File: src/rtl/reg_write_arbiter.sv
// reg_write_arbiter
//   Two-requester write arbiter in front of a register file, with a
//   full-file clear sweep. Requests are arbitrated round-robin: a lone
//   valid requester wins, and under contention the requester that did not
//   win last time wins. The register-file write port is registered, so an
//   accepted write appears on write_reg/w_addr/w_data the cycle after the
//   handshake. A clr_start pulse, when the arbiter is idle in ARB, starts a
//   sweep that writes zero to every address 0..NUM_REGS-1 on consecutive
//   cycles. No request is accepted during the sweep.
//
// Ports
//   clk                 rising-edge clock
//   reset               asynchronous, active-low reset
//   reqN_valid          requester N has a write pending (N = 0, 1)
//   reqN_addr/reqN_data requester N target address / write data
//   reqN_ready          requester N is accepted this cycle if valid
//   clr_start           single-cycle pulse requesting a full clear
//   clr_busy            clear sweep in progress
//   write_reg           register-file write enable
//   w_addr/w_data       register-file write address / data
//   last_grant          ID of the most recently accepted requester
module reg_write_arbiter #(
  parameter int ADDR_W   = 5,
  parameter int DATA_W   = 32,
  parameter int NUM_REGS = 32
) (
  input  logic              clk,
  input  logic              reset,
  input  logic              req0_valid,
  input  logic [ADDR_W-1:0] req0_addr,
  input  logic [DATA_W-1:0] req0_data,
  output logic              req0_ready,
  input  logic              req1_valid,
  input  logic [ADDR_W-1:0] req1_addr,
  input  logic [DATA_W-1:0] req1_data,
  output logic              req1_ready,
  input  logic              clr_start,
  output logic              clr_busy,
  output logic              write_reg,
  output logic [ADDR_W-1:0] w_addr,
  output logic [DATA_W-1:0] w_data,
  output logic              last_grant
);

  // One spare bit so the counter can never wrap inside a sweep.
  localparam int CNT_W = ADDR_W + 1;
  localparam logic [CNT_W-1:0] LAST_IDX = CNT_W'(NUM_REGS - 1);

  typedef enum logic {ARB, CLEAR} state_t;

  state_t            state_q, state_d;
  logic [CNT_W-1:0]  cnt_q, cnt_d;
  logic              last_grant_q, last_grant_d;
  logic              write_reg_q, write_reg_d;
  logic [ADDR_W-1:0] w_addr_q, w_addr_d;
  logic [DATA_W-1:0] w_data_q, w_data_d;
  logic              clr_busy_q, clr_busy_d;
  logic              grant0, grant1;

  // Grant decode. clr_start pre-empts any request in the same cycle, and
  // both readies are forced low while reset is held.
  always_comb begin
    grant0 = 1'b0;
    grant1 = 1'b0;
    if (state_q == ARB && !clr_start && reset) begin
      grant0 = req0_valid && (!req1_valid || last_grant_q);
      grant1 = req1_valid && (!req0_valid || !last_grant_q);
    end
  end

  assign req0_ready = grant0;
  assign req1_ready = grant1;

  always_comb begin
    state_d      = state_q;
    cnt_d        = cnt_q;
    last_grant_d = last_grant_q;
    write_reg_d  = 1'b0;
    w_addr_d     = w_addr_q;
    w_data_d     = w_data_q;
    clr_busy_d   = clr_busy_q;
    case (state_q)
      ARB: begin
        if (clr_start) begin
          // The first clear write (address 0) is loaded on the entry edge,
          // so the counter always names the address currently on w_addr.
          state_d     = CLEAR;
          cnt_d       = '0;
          write_reg_d = 1'b1;
          w_addr_d    = '0;
          w_data_d    = '0;
          clr_busy_d  = 1'b1;
        end else if (grant0) begin
          last_grant_d = 1'b0;
          write_reg_d  = 1'b1;
          w_addr_d     = req0_addr;
          w_data_d     = req0_data;
        end else if (grant1) begin
          last_grant_d = 1'b1;
          write_reg_d  = 1'b1;
          w_addr_d     = req1_addr;
          w_data_d     = req1_data;
        end
      end
      CLEAR: begin
        if (cnt_q == LAST_IDX) begin
          // Last clear write is on the outputs now; the next cycle is ARB
          // with no write, so a waiting request lands one cycle later.
          state_d    = ARB;
          clr_busy_d = 1'b0;
        end else begin
          cnt_d       = cnt_q + 1'b1;
          write_reg_d = 1'b1;
          w_addr_d    = ADDR_W'(cnt_q + 1'b1);
          w_data_d    = '0;
        end
      end
      default: state_d = ARB;
    endcase
  end

  always_ff @(posedge clk or negedge reset) begin
    if (!reset) begin
      state_q      <= ARB;
      cnt_q        <= '0;
      last_grant_q <= 1'b1;
      write_reg_q  <= 1'b0;
      w_addr_q     <= '0;
      w_data_q     <= '0;
      clr_busy_q   <= 1'b0;
    end else begin
      state_q      <= state_d;
      cnt_q        <= cnt_d;
      last_grant_q <= last_grant_d;
      write_reg_q  <= write_reg_d;
      w_addr_q     <= w_addr_d;
      w_data_q     <= w_data_d;
      clr_busy_q   <= clr_busy_d;
    end
  end

  assign clr_busy   = clr_busy_q;
  assign write_reg  = write_reg_q;
  assign w_addr     = w_addr_q;
  assign w_data     = w_data_q;
  assign last_grant = last_grant_q;

endmodule
File: config.mk
export PLATFORM = ihp-sg13g2
export DESIGN_NAME = reg_write_arbiter
export DESIGN_NICKNAME = d
export VERILOG_FILES = /design/src/rtl/reg_write_arbiter.sv
export SDC_FILE = /design/constraint.sdc
export NUM_CORES = 1
export LEC_CHECK = 0
export ABC_CLOCK_PERIOD_IN_PS = 1100
export BUFFER_PORTS_ARGS = -buffer_cell sg13g2_buf_4
export CORE_MARGIN = 24
export CORE_UTILIZATION = 40
export CTS_CLUSTER_SIZE = 4
export DETAILED_ROUTE_END_ITERATION = 10
export GPL_TIMING_DRIVEN = 0
export PLACE_DENSITY_LB_ADDON = 0.25
export SLEW_MARGIN = 20
export SYNTH_ARGS = -nofsm -noshare
export SYNTH_HDL_FRONTEND = slang
export SYNTH_SLANG_ARGS = --single-unit
export TNS_END_PERCENT = 10
File: constraint.sdc
create_clock -name clk -period 1.1 [get_ports clk]
set_clock_uncertainty 0.1 [all_clocks]
set_input_delay 0.055 -clock clk [delete_from_list [all_inputs] [get_ports clk]]
set_output_delay 0.055 -clock clk [all_outputs]
set_load 0.01 [all_outputs]
# Word-level counts from Yosys, hierarchy flattened
# Cells that the tools add are included.
dict set report classes {
  bitwise 2
  n_eq_ne 5
  addsub 1
  n_mux 27
  n_reduce_logical 15
}
# operator n
set op_table {}
lappend op_table {{2-to-1 mux 32 bit} 4}
lappend op_table {{one-hot mux 32 bit (2 select lines)} 1}
lappend op_table {{2-to-1 mux 5 bit} 4}
lappend op_table {{2-to-1 mux 6 bit} 2}
lappend op_table {{one-hot mux 6 bit (2 select lines)} 1}
lappend op_table {{2-to-1 mux 1 bit} 11}
lappend op_table {{one-hot mux 5 bit (2 select lines)} 1}
lappend op_table {{adder 6 x 1 -> 6 bit (second input constant)} 1}
lappend op_table {{== test 6 x 5 -> 1 bit (second input constant)} 1}
lappend op_table {{one-hot mux 1 bit (2 select lines)} 3}
lappend op_table {{AND reduction 2 bit} 3}
lappend op_table {{logical AND 1 bit} 4}
lappend op_table {{zero test 1 bit} 4}
lappend op_table {{inequality test 2 bit (second input constant)} 2}
lappend op_table {{inequality test 4 bit (second input constant)} 1}
lappend op_table {{AND reduction 3 bit} 1}
lappend op_table {{logical OR 1 bit} 2}
lappend op_table {{inequality test 2 x 1 -> 1 bit (second input constant)} 1}
lappend op_table {{NOT 1 bit} 2}
lappend op_table {{nonzero test 2 bit} 1}
dict set report word_totals {
  output_inout_bits 42
  reg_bits 47
  wordCells 57
}

# Longest topological paths before layout
# Gate-level depths: netlist of the first run.
dict set report logic_depth {
  depth_word 8
  depth_mapped 6
}

# Least setup slack after synthesis of the first run
# Ideal clock, no wire load.
dict set report synth_timing {
  path_kind {reg2reg}
  from {reg cnt_q[0]}
  to {reg w_data_q[0] (netlist: w_data[0])}
  required_ns 0.883
  t_arrival_ns 0.981
  path_stages_with_launch 7
  n_path_buf 2
  setup_slack_ns -0.098
  period_less_slack_ns 1.198
  cell_sequence {dfrbpq_1 -> nand4_1 -> or2_2 -> buf_8 -> buf_8 -> a21oi_1 -> a21o_1}
}
dict set report synth_between {
  elab_chain_cells 3
}
# element line_no
set synth_lines {}
lappend synth_lines {{start, declared} 52} ;# logic [CNT_W-1:0] cnt_q, cnt_d;
lappend synth_lines {{start signal, assigned} 133} ;# cnt_q <= cnt_d;
lappend synth_lines {{== test 6 x 5 -> 1 bit} 106} ;# if (cnt_q == LAST_IDX) begin
lappend synth_lines {{inequality test 2 bit (no source line)} n/a}
lappend synth_lines {{AND reduction 2 bit (no source line)} n/a}
lappend synth_lines {{end signal, assigned} 137} ;# w_data_q <= w_data_d;
lappend synth_lines {{end, declared} 56} ;# logic [DATA_W-1:0] w_data_q, w_data_d;
# Every way passes these cells.
# A chain may end at the register's enable or synchronous reset.

# Final worst setup path of the first run
dict set report layout_timing {
  from {reg cnt_q[1]}
  to {reg w_data_q[8] (netlist: w_data[8])}
}
# The elaborated chain is that of the path after synthesis.

==> reports/qor.csv, run 1 <==
metric,value,unit
number of buffers added on ports,120,
Slew @ Worst Pin,0.233,ns
slowest CP cell,or2_2,
DRC,0,
hold_sp,req0_addr[2],
total gr overflow,0,
Max-Cap Viols,0,
gpl congestion,0.545,
Power Density,589,mW/mm2
Post-layout nets,547,
fin crit share,107,%
Synth Net Count,360,
vias per std cell,5.43,
GR peak layer,Metal2,
CTS root buffer,buf_4,
tap cells,0,
Routed Antenna Nets,0,
max-fanout violation count,0,
"CP delay by family, top",simple AND/OR/NAND/NOR gates,
Hold WS,0.0160,ns
Row Count,28,
Yosys Warn Count,1,
n_diodes,0,
Worst path max stage delay,0.21,ns
dominant cell type by area after synthesis,dfrbpq_1,
DIE HEIGHT,157,um
number of setup violations in the final report,38,
Metal2 Use GR,19.0,%
post-DP HPWL,10400,um
CP Launch Type,register,
dpl ws,-1.03,ns
layout cell share with drive strength beyond 1,44.0,%
Slew Limit Fails,0,
CTS buffer count,9,
worst-skew pair later-pin latency,0.23,ns
syn avg cell area,17.0,um2
post-synthesis cell type count,24,
vias in the first global route,2764,
Worst Hold Class,input pin to register,
WL/cell,28.2,um
Max Fclk,851,MHz
status,"complete, but fails checks",
vias,2568,
CTS tree,done,
worst-case clock buffer depth,2,
beginning of the critical path,cnt_q[1],
gr usage total,7.25,%
crit path cell chain,nand4_1 -> or2_2 -> buf_16 -> buf_16 -> buf_16 -> a21oi_2 -> a21o_1,
Final TNS setup,-1.58,ns
worst setup path class,register to register,
CP required,1.12,ns
Crit. End Element,register,
Syn-to-layout area delta,65.0,%
Max-slew headroom,90.7,%
clock slew at reported path FFs,0.05,ns
Ports,121,
Hold Crit Depth,4,
DRT Pass-1 Iters,6,
Metal4 GRT Util,0,%
Synth area leaders,"dfrbpq_1 (48%), mux2_1 (12%), a21o_1 (9.8%)",
first-pass GRT wire length,19600,um
Switching Share,21.1,%
internal cell power,3.66,mW
Metal3 global-route usage,10.9,%
cell leakage power,308,nW
cells on worst reg2reg path,7,
most frequent cell on the critical path,buf_16,
synthesized netlist cell count,281,
Levels on crit path,7,
placed instance area,0.00671,mm2
pin count of the biggest net entering global routing,9,
Sw Pwr,0.981,mW
Logic pwr share,25.5,%
failing checks,negative setup slack,
Die Width,157,um
top-area cell type share of the netlist area,48.2,%
Starting Density,41.4,%
VDD IR max,0.00601,V
synthesized cell area,0.00477,mm2
H-Tree Depth,3,
Yosys reg bits,47,
DR iter-0 viols,112,
Worst EP arrival,1.19,ns
Final WS setup,-0.0752,ns
register area share after synthesis,48.2,%
final hold vios,0,
RSZ-0062 raised after global routing,yes,
RR Startpoint,cnt_q[1],
sequential share of power,58.1,%
antenna violations before repair,0,
max reg flops,32,
Core Area,0.0115,mm2
final wirelength,13400,um
fin area,0.00788,mm2
Clock Sinks,47,
WP buf/inv,3,
Clock power frac,16.3,%
Die Footprint,0.0247,mm2
Tmin final,1.18,ns
CP Max Fanout,8,
routing by layer:
metal   wire (um)  vias to the layer above
Metal1          -                     1373
Metal4        130                        0
Metal5          0                        -
Metal2       7620                     1162
Metal3       5600                       33
final timing paths:
kind,slack [ns],endpoint
min reg2reg,0.19,w_addr[4]
min,0.02,w_addr[2]
max,-0.08,w_data[8]
max reg2reg,-0.08,w_data[8]
min in group asynchronous,0.10,cnt_q[4]
max in group asynchronous,0.34,w_data[29]
placed cells by master (no fill, tap or decap):
cell,instances
buf_4,132
inv_1,43
dfrbpq_1,41
a21o_1,37
buf_1,34
mux2_1,32
a21oi_2,31
a21oi_1,19
buf_2,14
o21ai_1,13
dlygate4sd3_1,13
buf_16,9
buf_8,8
and3_1,7
dfrbpq_2,6
nand2_1,5
nor2_2,3
and2_1,3
nand3_1,3
nor3_1,3
nand4_1,2
nor2_1,2
or2_2,2
a221oi_1,2
and2_2,1
nand3b_1,1
or2_1,1
nand2_2,1
nor2b_1,1
nor4_2,1
nor4_1,1
xnor2_1,1
xor2_1,1
worst register-to-register path, stage by stage, from the launching register on:
cell and delay, ns:
dfrbpq_2 0.20, nand4_1 0.16, or2_2 0.21, buf_16 0.10
buf_16 0.08, buf_16 0.08, a21oi_2 0.06, a21o_1 0.08
what timing repair did:
action                                  in CTS  in global routing
hold buffers                                 9                  4
gates cloned                                 0                  0
endpoints found under the setup margin      48                 44
pin swaps                                    6                  7
setup buffers                               14                  5
resized for setup                           82                 26
hold endpoints to repair                     9                  2
power by group through the flow:
stage | Clock (mW) | Sequential [mW] | Combinational, mW
global route | 0.848 | 2.71 | 1.28
floorplan | 0 | 2.75 | 0.433
CTS | 0.783 | 2.70 | 1.11
global placement | 0 | 2.75 | 0.873
finish | 0.758 | 2.70 | 1.19
detailed placement | 0 | 2.76 | 0.914
cells in the mapped netlist:
| cell | number |
|---|---|
| nor3_1 | 3 |
| nand3_1 | 3 |
| xnor2_1 | 1 |
| o21ai_1 | 13 |
| inv_1 | 42 |
| nand4_1 | 2 |
| and2_1 | 4 |
| nor4_1 | 2 |
| or2_1 | 1 |
| xor2_1 | 1 |
| nand2_1 | 6 |
| buf_8 | 4 |
| a21o_1 | 37 |
| nor2b_1 | 1 |
| nand3b_1 | 1 |
| or2_2 | 2 |
| dfrbpq_1 | 47 |
| and3_1 | 7 |
| buf_1 | 13 |
| a21oi_1 | 50 |
| mux2_1 | 32 |
| nor2_1 | 5 |
| buf_2 | 2 |
| a221oi_1 | 2 |
metrics by stage:
step,util (%),std cells,power [mW]
6_report,68.3,473,4.64
4_1_cts,66.1,464,4.59
3_3_place_gp,56.5,401,3.62
5_1_grt,68.3,473,4.84
3_5_place_dp,58.2,427,3.67
2_1_floorplan,-,281,3.19
cell type report:
class	count	area (um2)
Sequential cell	47	2310
Inverter	42	229
Multi-Input combinational cell	173	2230
Fill cell	528	3650
Buffer	18	294
Timing Repair Buffer	177	2630
Clock buffer	15	174
Clock inverter	1	5.44
kinds of logic (layout without fill, tap and decap cells):
family,Yosys count,after routing,synth area share (%)
flops,47,47,48.2
mux,32,32,12.2
xor+xnor,2,2,0.608
compound gates,102,102,22.4
buf+inv,61,253,9.12
simple gates,37,37,7.45
No activity file was read; power rests on OpenSTA's default activity.
==> inputs of run 2 (changes only) <==
--- a/config.mk
+++ b/config.mk
@@ -13,6 +13,7 @@
 export DETAILED_ROUTE_END_ITERATION = 10
 export GPL_TIMING_DRIVEN = 0
 export PLACE_DENSITY_LB_ADDON = 0.25
+export RECOVER_POWER = 25
 export SLEW_MARGIN = 20
 export SYNTH_ARGS = -nofsm -noshare
 export SYNTH_HDL_FRONTEND = slang
==> reports/qor.csv, run 2 (same netlist as run 1, synthesis figures left out) <==
metric,value,unit
RR Startpoint,cnt_q[1],
Row Count,28,
Max Fclk,851,MHz
status,"complete, but fails checks",
pin count of the biggest net entering global routing,9,
hold_sp,req0_addr[2],
CP required,1.12,ns
Core Area,0.0115,mm2
Power Density,590,mW/mm2
fin crit share,107,%
number of setup violations in the final report,38,
number of buffers added on ports,120,
CTS buffer count,9,
vias per std cell,5.43,
total gr overflow,0,
Routed Antenna Nets,0,
Hold Crit Depth,4,
CP Launch Type,register,
final wirelength,13300,um
first-pass GRT wire length,19600,um
max reg flops,32,
number of fill cells,530,
layout cell share with drive strength beyond 1,43.8,%
Syn-to-layout area delta,64.7,%
CTS root buffer,buf_4,
"CP delay by family, top",simple AND/OR/NAND/NOR gates,
sequential share of power,58.2,%
Clock Sinks,47,
n_diodes,0,
Worst path max stage delay,0.21,ns
DRC,0,
cells on worst reg2reg path,7,
slowest CP cell,or2_2,
clock slew at reported path FFs,0.05,ns
Worst Hold Class,input pin to register,
"commonest non-fill, non-tap cell in the layout",buf_4,
final std cells w/o fill,473,
Max-Cap Viols,0,
Tmin final,1.18,ns
Slew @ Worst Pin,0.233,ns
Finished Core Util,68.2,%
Die Footprint,0.0247,mm2
Final WS setup,-0.0752,ns
worst setup path class,register to register,
most frequent cell on the critical path,buf_16,
Max-slew headroom,90.7,%
max-fanout violation count,0,
worst-skew pair later-pin latency,0.23,ns
failing checks,negative setup slack,
Die Width,157,um
WL/cell,28.2,um
H-Tree Depth,3,
final hold vios,0,
CP Max Fanout,8,
Worst EP arrival,1.19,ns
gr usage total,7.25,%
Ports,121,
WP buf/inv,3,
Hold Path End,w_addr[2],
Crit. End Element,register,
DR iter-0 viols,113,
internal cell power,3.66,mW
vias,2568,
worst-case clock buffer depth,2,
RSZ-0062 raised after global routing,yes,
Sw Pwr,0.980,mW
worst reg2reg endpoint,w_data[8],
Slew Limit Fails,0,
Clock power frac,16.3,%
dpl cells,427,
Post-layout nets,547,
gpl congestion,0.545,
Starting Density,41.4,%
post-DP HPWL,10400,um
R2R Setup Slk,-0.08,ns
Logic pwr share,25.5,%
cell leakage power,309,nW
tap cells,0,
"commonest non-fill, non-tap cells in the layout","buf_4 (132), inv_1 (43), dfrbpq_1 (41)",
DIE HEIGHT,157,um
antenna violations before repair,0,
Switching Share,21.1,%
vias in the first global route,2764,
Tot Pwr,4.64,mW
VDD IR max,0.00601,V
CTS tree,done,
crit path cell chain,nand4_1 -> or2_2 -> buf_16 -> buf_16 -> buf_16 -> a21oi_2 -> a21o_1,
DRT Pass-1 Iters,6,
==> run 2: timing repair <==
| item | CTS | global route |
|---|---|---|
| hold buffers | 9 | 4 |
| pin swaps | 6 | 7 |
| setup buffers | 14 | 5 |
| endpoints found under the hold margin | 9 | 2 |
| resized for setup | 82 | 26 |
| endpoints found under the setup margin | 48 | 44 |
==> run 2: layout make-up <==
type / count / area (um2) / share of cell area, %
flip-flops and latches: 47 / 2310 / 29.4
clock inverters: 1 / 5.44 / 0.0692
inverters: 42 / 229 / 2.91
multi-input cells: 173 / 2230 / 28.4
plain buffers: 18 / 294 / 3.74
repair buffers: 177 / 2610 / 33.3
clock buffers: 15 / 174 / 2.22
==> run 2: worst max-delay path by stage <==
stage | start | endpoint | slack, ns | cells past startpoint
2_1_floorplan | cnt_q[1] | w_data[0] | -0.05 | 6
3_3_place_gp | reset | w_data[20] | -0.52 | 7
3_5_place_dp | reset | w_data[31] | -1.03 | 12
4_1_cts | last_grant | req0_ready | -0.07 | 7
5_1_grt | cnt_q[1] | w_data[8] | -0.16 | 7
6_report | cnt_q[1] | w_data[8] | -0.08 | 7
==> run 2: metrics by stage <==
step                      worst slack [ns]  area (um2)  hold WS [ns]  setup TNS [ns]
final                              -0.0752        7860        0.0160           -1.59
after CTS                          -0.0730        7620       0.00484           -1.10
after global placement              -0.517        6520         0.143          -19.06
after global routing                -0.162        7860       0.00219           -5.00
after detailed placement             -1.03        6710         0.156          -37.47
after floorplan                    -0.0548        4780        0.0520           -1.54
==> run 2: worst register-to-register path: stages (launching register included) <==
cell and delay [ns]:
dfrbpq_2 0.20, nand4_1 0.16, or2_2 0.21, buf_16 0.10, buf_16 0.08, buf_16 0.08, a21oi_2 0.06, a21o_1 0.08
==> run 2: per-layer routing <==
layer | up-vias | wire length [um] | global-route usage, %
Metal1 | 1373 | - | -
Metal2 | 1162 | 7610 | 19.0
Metal3 | 33 | 5600 | 10.9
Metal4 | 0 | 130 | 0
Metal5 | - | 0 | 0
==> run 2: power groups by stage <==
stage / registers, mW / clock network (mW) / logic [mW]
finish: 2.70 / 0.758 / 1.18
global route: 2.71 / 0.848 / 1.28
CTS: 2.70 / 0.783 / 1.11
detailed placement: 2.76 / 0 / 0.914
global placement: 2.75 / 0 / 0.873
floorplan: 2.75 / 0 / 0.433
==> inputs of run 3 (changes only) <==
--- a/config.mk
+++ b/config.mk
@@ -12,6 +12,7 @@
 export CTS_CLUSTER_SIZE = 4
 export DETAILED_ROUTE_END_ITERATION = 10
 export GPL_TIMING_DRIVEN = 0
+export HOLD_SLACK_MARGIN = 0.02
 export PLACE_DENSITY_LB_ADDON = 0.25
 export RECOVER_POWER = 25
 export SLEW_MARGIN = 20
==> reports/qor.csv, run 3 (same netlist as run 1, synthesis figures left out) <==
metric,value,unit
status,"complete, but fails checks",
failing checks,negative setup slack,
number of buffers added on ports,120,
R2R Setup Slk,-0.08,ns
gr usage total,7.59,%
fin crit share,108,%
Logic pwr share,27.5,%
max reg flops,32,
CTS root buffer,buf_4,
CP Launch Type,register,
slowest CP cell,dfrbpq_2,
Core Area,0.0115,mm2
max-fanout violation count,0,
Worst path max stage delay,0.21,ns
Sw Pwr,1.02,mW
Slew Limit Fails,0,
post-DP HPWL,10400,um
Worst Hold Class,input pin to register,
total gr overflow,0,
Die Footprint,0.0247,mm2
"commonest non-fill, non-tap cell in the layout",buf_4,
number of setup violations in the final report,38,
Tot Pwr,4.77,mW
Syn-to-layout area delta,83.4,%
layout cell share with drive strength beyond 1,38.9,%
first-pass GRT wire length,20400,um
tap cells,0,
Tmin final,1.18,ns
WP buf/inv,4,
Post-layout nets,603,
Starting Density,41.4,%
VDD IR max,0.00541,V
Switching Share,21.3,%
pin count of the biggest net entering global routing,9,
worst setup path class,register to register,
Final WS setup,-0.0850,ns
final hold vios,0,
"CP delay by family, top",buffers and inverters,
CP Max Fanout,8,
Worst EP arrival,1.19,ns
RSZ-0062 raised after global routing,yes,
Max Fclk,844,MHz
vias in the first global route,2880,
dpl ws,-1.03,ns
sequential share of power,56.6,%
Crit. End Element,register,
cell leakage power,279,nW
most frequent cell on the critical path,buf_8,
CTS buffer count,9,
worst-skew pair later-pin latency,0.23,ns
Max-slew headroom,90.7,%
Clock power frac,15.9,%
crit path cell chain,nor2_2 -> nand2_2 -> buf_2 -> buf_8 -> buf_1 -> buf_8 -> a21oi_2 -> a21o_1,
CP required,1.11,ns
clock slew at reported path FFs,0.05,ns
WL/cell,28.1,um
Row Count,28,
final wirelength,14900,um
H-Tree Depth,3,
DR iter-0 viols,155,
dpl cells,427,
number of fill cells,440,
DIE HEIGHT,157,um
Max-Cap Viols,0,
Routed Antenna Nets,0,
Clock Sinks,47,
internal cell power,3.76,mW
Power Density,545,mW/mm2
n_diodes,0,
Ports,121,
vias per std cell,5.45,
antenna violations before repair,0,
"commonest non-fill, non-tap cells in the layout","buf_4 (132), dlygate4sd3_1 (66), inv_1 (43)",
DRT Pass-1 Iters,4,
final std cells w/o fill,529,
DRC,0,
worst-case clock buffer depth,2,
Slew @ Worst Pin,0.232,ns
vias,2884,
Die Width,157,um
CTS tree,done,
gpl congestion,0.545,
run 3: changes by cell type in the layout (fill, tap and decap cells not counted):
cell | before | now
dlygate4sd3_1 | 13 | 66
a21oi_2 | 31 | 29
a21oi_1 | 19 | 21
buf_2 | 14 | 13
nand2_1 | 5 | 4
buf_8 | 7 | 8
buf_1 | 35 | 38
nand2_2 | 1 | 2
run 3: routing by layer:
metal,global-route usage (%),routed length [um]
Metal5,0,0
Metal4,0,362
Metal3,11.2,5970
Metal2,20.2,8540
run 3: what timing repair did:
action | 4_1_cts | 5_1_grt
hold buffers | 37 | 29
hold endpoints to repair | 31 | 18
endpoints found under the setup margin | 48 | 44
resized for setup | 82 | 27
pin swaps | 6 | 7
setup buffers | 14 | 8
run 3: worst paths after layout:
kind,startpoint,end,depth (start not counted)
max,state_q,w_data[18],8
min,req1_data[25],w_data[25],3
max reg2reg,state_q,w_data[18],8
min reg2reg,w_addr[4],w_addr[4],2
max in group asynchronous,reset,w_data[29],3
min in group asynchronous,reset,cnt_q[3],3
run 3: cell type report:
cell class                 instances  area, um2  area share (%)
timing repair buffer             233       3510            40.1
sequential                        47       2310            26.4
multi-input combinational        173       2220            25.4
buffer                            18        303            3.46
inverter                          42        229            2.61
clock buffer                      15        174            1.99
clock inverter                     1       5.44          0.0622
run 3: through the flow:
step	hold slack (ns)	TNS, ns	utilization, %	cell area (um2)
2_1_floorplan	0.0520	-1.54	-	4780
6_report	0.0322	-1.65	75.9	8760
3_5_place_dp	0.156	-37.47	58.2	6710
3_3_place_gp	0.143	-19.06	56.5	6520
4_1_cts	0.0203	-1.10	70.1	8080
5_1_grt	0.0203	-5.08	75.9	8760
run 3: worst min-delay path, cell delays in order:
cell	delay, ns
buf_4	0.06
mux2_1	0.11
a21o_1	0.11
run 3: power groups by stage:
stage	clock network (mW)	logic, mW	registers, mW
3_3_place_gp	0	0.873	2.75
6_report	0.761	1.31	2.70
4_1_cts	0.783	1.17	2.70
3_5_place_dp	0	0.914	2.76
2_1_floorplan	0	0.433	2.75
5_1_grt	0.849	1.41	2.72
